## src/rtl/uart_rx_pkg.sv

```systemverilog
// -----------------------------------------------------------------------------
// uart_rx_pkg
// Shared definitions for the UART receiver slice.
//   - PRESCALE_DEF / EDGE_W_DEF : default oversample ratio and matching edge
//                                 counter width
//   - BIT_W_DEF                 : bit counter width (bit indices 0..15)
//   - Frame indices             : bit_cnt values of the start, last data,
//                                 parity and stop bits
//   - maj3(a,b,c)               : 2-of-3 majority function
// -----------------------------------------------------------------------------
package uart_rx_pkg;

    localparam int PRESCALE_DEF = 8;
    localparam int EDGE_W_DEF   = $clog2(PRESCALE_DEF);
    localparam int BIT_W_DEF    = 4;

    // bit_cnt value of each field within a frame
    localparam int START_IDX      = 0;
    localparam int DATA_LAST_IDX  = 8;
    localparam int PAR_IDX        = 9;
    localparam int STOP_IDX_NOPAR = 9;
    localparam int STOP_IDX_PAR   = 10;

    function automatic logic maj3(input logic a, input logic b, input logic c);
        return (a & b) | (a & c) | (b & c);
    endfunction

endpackage

```

## src/rtl/rx_majority_vote.sv

```systemverilog
// -----------------------------------------------------------------------------
// rx_majority_vote
// Three vote registers and the voted-bit register for one received bit.
// Ports:
//   clk          in   oversample clock
//   ARSTn        in   asynchronous active-low reset
//   cap          in   [2:0] capture strobes for votes s0, s1, s2 (one-hot in
//                     time, issued by the parent's edge counter)
//   rx_in        in   serial line, already synchronized to clk
//   sampled_bit  out  registered majority of the three votes
//   samp_valid   out  1-cycle pulse on the edge sampled_bit is updated
// -----------------------------------------------------------------------------
module rx_majority_vote
    import uart_rx_pkg::*;
(
    input  logic       clk,
    input  logic       ARSTn,
    input  logic [2:0] cap,
    input  logic       rx_in,
    output logic       sampled_bit,
    output logic       samp_valid
);

    logic [2:0] vote_reg;
    logic       vote_live;
    logic       sampled_bit_reg;
    logic       samp_valid_reg;

    genvar gi;
    generate
        for (gi = 0; gi < 3; gi++) begin : g_vote
            always_ff @(posedge clk or negedge ARSTn) begin
                if (!ARSTn) begin
                    vote_reg[gi] <= 1'b1;
                end else if (cap[gi]) begin
                    vote_reg[gi] <= rx_in;
                end
            end
        end
    endgenerate

    // The third vote is taken straight from the line on its own capture edge,
    // so the result is ready one cycle earlier than waiting for s2 to settle.
    assign vote_live = cap[2] ? rx_in : vote_reg[2];

    always_ff @(posedge clk or negedge ARSTn) begin
        if (!ARSTn) begin
            sampled_bit_reg <= 1'b1;
            samp_valid_reg  <= 1'b0;
        end else begin
            samp_valid_reg <= cap[2];
            if (cap[2]) begin
                sampled_bit_reg <= maj3(vote_reg[0], vote_reg[1], vote_live);
            end
        end
    end

    assign sampled_bit = sampled_bit_reg;
    assign samp_valid  = samp_valid_reg;

endmodule

```

## src/rtl/rx_edge_bit_sampler.sv

```systemverilog
// -----------------------------------------------------------------------------
// rx_edge_bit_sampler
// Oversampling timebase and mid-bit majority sampler for the UART receiver.
// Ports:
//   clk          in   oversample clock
//   ARSTn        in   asynchronous active-low reset
//   enable       in   count enable from RX FSM; low clears both counters
//   dat_samp_en  in   sampling enable from RX FSM
//   RX_IN        in   serial line, already synchronized to clk
//   edge_cnt     out  oversample edge index within the current bit
//   bit_cnt      out  bit index within the frame (0 = start), saturates at max
//   sampled_bit  out  majority-voted value of the current bit
//   samp_valid   out  1-cycle pulse when sampled_bit is updated
// -----------------------------------------------------------------------------
module rx_edge_bit_sampler
    import uart_rx_pkg::*;
#(
    parameter int PRESCALE = PRESCALE_DEF,
    parameter int EDGE_W   = EDGE_W_DEF,
    parameter int BIT_W    = BIT_W_DEF
) (
    input  logic              clk,
    input  logic              ARSTn,
    input  logic              enable,
    input  logic              dat_samp_en,
    input  logic              RX_IN,
    output logic [EDGE_W-1:0] edge_cnt,
    output logic [BIT_W-1:0]  bit_cnt,
    output logic              sampled_bit,
    output logic              samp_valid
);

    localparam int                MID       = PRESCALE / 2;
    localparam logic [EDGE_W-1:0] EDGE_LAST = EDGE_W'(PRESCALE - 1);
    localparam logic [BIT_W-1:0]  BIT_LAST  = {BIT_W{1'b1}};

    logic [EDGE_W-1:0] edge_cnt_reg, edge_cnt_next;
    logic [BIT_W-1:0]  bit_cnt_reg,  bit_cnt_next;
    logic [2:0]        cap;

    always_comb begin
        edge_cnt_next = edge_cnt_reg;
        bit_cnt_next  = bit_cnt_reg;
        if (!enable) begin
            edge_cnt_next = '0;
            bit_cnt_next  = '0;
        end else if (edge_cnt_reg == EDGE_LAST) begin
            edge_cnt_next = '0;
            // Saturate so a stuck-high enable never aliases back to the start bit
            if (bit_cnt_reg != BIT_LAST) begin
                bit_cnt_next = bit_cnt_reg + BIT_W'(1);
            end
        end else begin
            edge_cnt_next = edge_cnt_reg + EDGE_W'(1);
        end
    end

    always_ff @(posedge clk or negedge ARSTn) begin
        if (!ARSTn) begin
            edge_cnt_reg <= '0;
            bit_cnt_reg  <= '0;
        end else begin
            edge_cnt_reg <= edge_cnt_next;
            bit_cnt_reg  <= bit_cnt_next;
        end
    end

    // Capture strobes at MID-1, MID, MID+1. Gated by enable so a bit aborted
    // by enable falling never completes a vote on the clearing edge.
    genvar gi;
    generate
        for (gi = 0; gi < 3; gi++) begin : g_cap
            assign cap[gi] = enable && dat_samp_en &&
                             (edge_cnt_reg == EDGE_W'(MID - 1 + gi));
        end
    endgenerate

    rx_majority_vote u_vote (
        .clk         (clk),
        .ARSTn       (ARSTn),
        .cap         (cap),
        .rx_in       (RX_IN),
        .sampled_bit (sampled_bit),
        .samp_valid  (samp_valid)
    );

    assign edge_cnt = edge_cnt_reg;
    assign bit_cnt  = bit_cnt_reg;

endmodule
```

## config.mk

```make
export PLATFORM = ihp-sg13g2
export DESIGN_NAME = rx_edge_bit_sampler
export DESIGN_NICKNAME = d
export VERILOG_FILES = /design/src/rtl/uart_rx_pkg.sv /design/src/rtl/rx_majority_vote.sv /design/src/rtl/rx_edge_bit_sampler.sv
export SDC_FILE = /design/constraint.sdc
export NUM_CORES = 1
export LEC_CHECK = 0
export ABC_AREA = 1
export BUFFER_PORTS_ARGS = -buffer_cell sg13g2_buf_2
export CORE_AREA = 20 20 83 86
export CTS_CLUSTER_SIZE = 6
export DETAILED_ROUTE_END_ITERATION = 10
export DIE_AREA = 0 0 103 106
export SLEW_MARGIN = 25
export SYNTH_ARGS = -nofsm -noshare
export SYNTH_HDL_FRONTEND = slang
export SYNTH_SLANG_ARGS = --single-unit
```

## constraint.sdc

```tcl
create_clock -name clk -period 0.8 [get_ports clk]
set_clock_uncertainty 0.05 [all_clocks]
set_input_delay 0.12 -clock clk [delete_from_list [all_inputs] [get_ports clk]]
set_output_delay 0.12 -clock clk [all_outputs]
set_load 0.05 [all_outputs]
```

==> impl_metrics.env, run 1 <==
export IMPL_status="completed"
export IMPL_area_growth_pct=25.9
export IMPL_worstReg2RegStart="edge_cnt[2]"
export IMPL_start_util=0.267
export IMPL_net_switching_power_mw=0.204
export IMPL_worstHoldPathType="in2reg"
export IMPL_worstSkewPairLatency_ps=160
export IMPL_internal_power_mw=0.991
export IMPL_ir_drop_uv=3590
export IMPL_largest_reg_flops=4
export IMPL_syn_area_um2=1010
export IMPL_cts_root_buffer="buf_2"
export IMPL_cp_num_buf_inv=0
export IMPL_crit_chain="nor2b_2 > nand2_2 > nand2_2 > nand3_1 > nand2_1 > nand2_1"
export IMPL_setup_viol=0
export IMPL_ys_seq_area_frac=0.584
export IMPL_r2r_slack_ps=5
export IMPL_dr_first_iter_drc_count=18
export IMPL_hold_violations=0
export IMPL_vias_per_cell=5.32
export IMPL_hold_worst_slack_ps=48.5
export IMPL_hpwl_um=1420
export IMPL_antenna_left=0
export IMPL_cp_required_ps=810
export IMPL_port_buffers=13
export IMPL_die_height_um=106
export IMPL_tightest_slew_ps=136
export IMPL_r2r_end="u_vote.sampled_bit"
export IMPL_numCtsBuffers=3
export IMPL_slew_headroom=0.946
export IMPL_slowest_stage="dfrbpq_2"
export IMPL_path_class="reg2reg"
export IMPL_antenna_found_initial=0
export IMPL_powerDensity_nw_per_um2=942
export IMPL_swShare=0.170
export IMPL_grtUsageTotal=0.0248
export IMPL_crit_path_end_kind="flip-flop"
export IMPL_max_cap_violations=0
export IMPL_clockPowerShare=0.160
export IMPL_tap_cells=0
export IMPL_drv_fanout=0
export IMPL_gp_congestion=0.496
export IMPL_hold_end="u_vote.vote_reg[0]"
export IMPL_synth_largest_area_cell="dfrbpq_1"
export IMPL_combPwrFrac=0.100
export IMPL_h_tree_depth=1
export IMPL_die_w_um=103
export IMPL_grt_max_degree=9
export IMPL_cts_tree="done"
export IMPL_wl_per_cell_um=20.8
export IMPL_nNetsFinal=94
export IMPL_synth_seq_cells=12
export IMPL_cp_max_fo=4
export IMPL_dieArea_um2=10900
export IMPL_drive_above_1_share=0.425
export IMPL_cts_sinks=12
export IMPL_drc=0
export IMPL_core_area_um2=3770
export IMPL_drv_slew=0
export IMPL_crit_path_start="edge_cnt[2]"
export IMPL_first_pass_iters=3
export IMPL_seq_power_share=0.740
export IMPL_critPathLaunchType="flip-flop"
export IMPL_crit_family="simple AND/OR/NAND/NOR gates"
export IMPL_avgSynthCellArea_um2=16.0
export IMPL_pin_count=14
export IMPL_fin_crit_sh=0.994
export IMPL_final_setup_worst_slack_ps=4.56
export IMPL_finalPower_mw=1.19
export IMPL_synth_warnings=1
export IMPL_pre_cts_ws_ps=15.3
export IMPL_r2r_worst_path_cells=6
export IMPL_cp_slowest_stage_delay_ps=210
export IMPL_synth_nets=68
export IMPL_hold_depth=2
export IMPL_min_period_ps=795
export IMPL_n_antenna_cell=0
export IMPL_cts_clk_slew_worst_paths_ps=70
export IMPL_overflow=0
export IMPL_netlist_instances=63
export IMPL_fmax_mhz=1260
export IMPL_rsz0062_at_grt="yes"
export IMPL_ys_top_cells_by_area="dfrbpq_1, nand2_1, inv_1"
export IMPL_yosys_area_top_type_share=0.584
export IMPL_grt_pass1_vias=460
export IMPL_cts_buffer_depth=2
export IMPL_via_count=463
export IMPL_drt_wl_total_um=1810
export IMPL_leakagePower_nw=161
export IMPL_rows=16
export IMPL_cp_arrival_ps=800
export IMPL_yosysUniqueCellTypes=13
export IMPL_worstHoldStart="RX_IN"
export IMPL_grt_pass1_wl_um=2870
placed cells by master, fill, tap and decap left out:
| cell | Yosys | layout |
|---|---|---|
| inv_2 | 0 | 1 |
| nor2b_2 | 2 | 2 |
| buf_2 | 0 | 16 |
| buf_8 | 0 | 2 |
| nor2_2 | 2 | 2 |
| o21ai_1 | 3 | 3 |
| buf_1 | 0 | 6 |
| nand2_1 | 13 | 11 |
| dfrbpq_1 | 12 | 6 |
| nor2_1 | 5 | 5 |
| nor3_1 | 2 | 2 |
| a21oi_2 | 0 | 1 |
| nand4_1 | 1 | 1 |
| inv_1 | 10 | 9 |
| nand3_1 | 3 | 3 |
| nand2_2 | 5 | 7 |
| nand3b_1 | 1 | 1 |
| a21oi_1 | 4 | 3 |
| dfrbpq_2 | 0 | 6 |
cells by family after synthesis:
| logic type | Yosys count | synth area share |
|---|---|---|
| AO/OA/AOI/OAI | 7 | 0.0631 |
| buffers and inverters | 10 | 0.0541 |
| flip-flops | 12 | 0.584 |
| AND/OR/NAND/NOR | 34 | 0.299 |
area by class of cell:
| class | count | area, um2 |
|---|---|---|
| Timing Repair Buffer | 21 | 209 |
| Sequential cell | 12 | 599 |
| Fill cell | 257 | 2510 |
| Inverter | 10 | 56.2 |
| Multi-Input combinational cell | 41 | 377 |
| Clock buffer | 3 | 27.2 |
cell usage after synthesis, drive strengths merged:
cell type	instances
a21oi	4
dfrbpq	12
inv	10
nand2	18
nand3	3
nand3b	1
nand4	1
nor2	7
nor2b	2
nor3	2
o21ai	3
how the worst max path moves through the flow:
stage,slack [ps],cells past startpoint,to
finish,5,6,u_vote.sampled_bit
global route,-70,6,u_vote.sampled_bit
CTS,2,4,u_vote.vote_reg[0]
detailed placement,20,8,u_vote.sampled_bit
global placement,30,4,bit_cnt[2]
floorplan,-30,6,u_vote.sampled_bit
timing repair:
item                                    CTS  global route
pin swaps                                 1             3
endpoints found under the setup margin    2             5
setup buffers                             1             5
hold buffers                              0             0
endpoints found under the hold margin     0             0
gates resized for setup                   0             7
power groups by stage:
stage          logic (mW)  clock network [mW]  registers, mW
3_3_place_gp       0.0984                   0          0.900
6_report            0.120               0.191          0.884
3_5_place_dp        0.101                   0          0.901
2_1_floorplan      0.0457                   0          0.914
5_1_grt             0.133               0.221          0.887
4_1_cts             0.101               0.196          0.885
per-stage QoR:
| stage | std cells | util | instance area [um2] | setup TNS (ps) |
|---|---|---|---|---|
| detailed placement | 78 | 0.307 | 1160 | 0 |
| global placement | 78 | 0.307 | 1160 | 0 |
| floorplan | 63 | - | 1030 | -42.3 |
| CTS | 82 | 0.316 | 1190 | 0 |
| finish | 87 | 0.336 | 1270 | 0 |
| global route | 87 | 0.336 | 1270 | -273 |
metal layers:
layer | GRT usage | wire length, um | up-vias
Metal4 | 0 | 31 | 0
Metal5 | 0 | 0 | -
Metal1 | - | - | 259
Metal2 | 0.0621 | 910 | 196
Metal3 | 0.0402 | 865 | 8
No activity file was read; power rests on OpenSTA's default activity.
==> inputs of run 2 (changes only) <==
BUFFER_PORTS_ARGS = not set   (was -buffer_cell sg13g2_buf_2)
DONT_BUFFER_PORTS = 1   (was not set)
==> run 2 against run 1 <==
Compared with the run above:
- critical path depth did not move
- cell count stayed put
- critical endpoint is now bit_cnt[1]
- core utilization fell by 0.38 points
- routed wire length shrank 3.2%
- fmax grew 2.3%
- clock power increased by 8%
- worst setup slack improved by 18 ps
- critical path type unchanged
==> impl_metrics.env, run 2 (synthesis gave the netlist of run 1 again) <==
export IMPL_fin_crit_sh=0.972
export IMPL_placed_cells=71
export IMPL_first_pass_iters=3
export IMPL_drt_wl_total_um=1750
export IMPL_nNetsFinal=93
export IMPL_pin_count=14
export IMPL_final_cell_mix="buf_1, nand2_1, inv_1"
export IMPL_hold_violations=0
export IMPL_vias_per_cell=5.03
export IMPL_cts_root_buffer="buf_2"
export IMPL_antenna_left=0
export IMPL_drv_slew=0
export IMPL_wl_per_cell_um=20.1
export IMPL_finalPower_mw=1.19
export IMPL_ir_drop_uv=4960
export IMPL_final_setup_worst_slack_ps=22.4
export IMPL_fmax_mhz=1290
export IMPL_cts_sinks=12
export IMPL_cp_max_fo=3
export IMPL_grt_pass1_wl_um=2940
export IMPL_crit_path_end_kind="flip-flop"
export IMPL_cts_tree="done"
export IMPL_h_tree_depth=1
export IMPL_path_common_cell="nand2_2"
export IMPL_drv_fanout=0
export IMPL_worstHoldPathType="in2reg"
export IMPL_tap_cells=0
export IMPL_n_antenna_cell=0
export IMPL_leakagePower_nw=161
export IMPL_largest_reg_flops=4
export IMPL_rows=16
export IMPL_max_cap_violations=0
export IMPL_grt_pass1_vias=479
export IMPL_path_class="reg2reg"
export IMPL_tightest_slew_ps=222
export IMPL_drc=0
export IMPL_final_cells=87
export IMPL_tns_ps=0
export IMPL_hpwl_um=1360
export IMPL_core_area_um2=3770
export IMPL_numCtsBuffers=3
export IMPL_dieArea_um2=10900
export IMPL_cp_required_ps=790
export IMPL_critPathLaunchType="flip-flop"
export IMPL_cts_buffer_depth=2
export IMPL_slowest_stage="dfrbpq_2"
export IMPL_layout_commonest_cell="buf_1"
export IMPL_cp_arrival_ps=770
export IMPL_rsz0062_at_grt="yes"
export IMPL_antenna_found_initial=0
export IMPL_pre_cts_ws_ps=35.9
export IMPL_min_period_ps=778
export IMPL_drive_above_1_share=0.253
export IMPL_hold_worst_slack_ps=23.9
export IMPL_crit_chain="nand2_2 > nor2_2 > nand2_2 > nand3b_1 > nand2_1 > a21oi_1"
export IMPL_die_w_um=103
export IMPL_port_buffers=0
export IMPL_gp_congestion=0.498
export IMPL_grt_max_degree=8
export IMPL_slew_headroom=0.911
export IMPL_start_util=0.267
export IMPL_cts_clk_slew_worst_paths_ps=70
export IMPL_status="completed"
export IMPL_cp_slowest_stage_delay_ps=210
export IMPL_die_height_um=106
export IMPL_via_count=438
export IMPL_dpl_cell_area_um2=1080
export IMPL_setup_viol=0
export IMPL_powerDensity_nw_per_um2=951
export IMPL_overflow=0
export IMPL_final_area_um2=1250
export IMPL_fin_util=0.332
export IMPL_worstSkewPairLatency_ps=160
export IMPL_area_growth_pct=24.5
export IMPL_dr_first_iter_drc_count=23
export IMPL_grtUsageTotal=0.0251
-- run 2: cell count changes in the layout (fill, tap and decap cells not counted) --
cell / delta
buf_2: -11
buf_1: +8
dlygate4sd3_1: +5
buf_8: -2
a21oi_1: +1
a21oi_2: -1
inv_1: +1
inv_2: -1
-- run 2: final cells by class --
class,instances,area (um2)
Inverter,10,54.4
Multi-Input combinational cell,41,372
Sequential cell,12,599
Fill cell,251,2520
Timing Repair Buffer,20,194
Clock buffer,4,34.5
-- run 2: power by group --
part	switching (mW)	total, mW	internal [mW]
logic	0.0590	0.103	0.0435
clock network	0.118	0.207	0.0889
registers	0.0202	0.884	0.863
-- run 2: worst max-delay path: cells and delay by family, from the launching register on --
kind            cells  cell delay (ps)
compound gates      1               60
simple gates        5              340
flops               1              210
-- run 2: path summary, 6_finish.rpt --
check / start / to / slack [ps] / cells after the start
worst max-delay path: bit_cnt[1] / bit_cnt[1] / 20 / 6
worst min-delay path: enable / u_vote.vote_reg[0] / 20 / 2
worst max register to register: bit_cnt[1] / bit_cnt[1] / 20 / 6
worst min register to register: u_vote.sampled_bit / u_vote.sampled_bit / 250 / 2
max in group asynchronous: ARSTn / bit_cnt[3] / 170 / 1
min in group asynchronous: ARSTn / edge_cnt[2] / 440 / 1
-- run 2: repair_timing --
action / CTS / global route
gates resized for setup: 1 / 1
endpoints found under the setup margin: 1 / 7
endpoints found under the hold margin: 11 / 0
pin swaps: 0 / 5
hold buffers: 5 / 0
gates cloned: 0 / 0
setup buffers: 0 / 7
-- run 2: routing by layer --
| layer | routed length (um) | track usage |
|---|---|---|
| Metal5 | 0 | 0 |
| Metal4 | 8 | 0 |
| Metal3 | 870 | 0.0431 |
| Metal2 | 869 | 0.0598 |
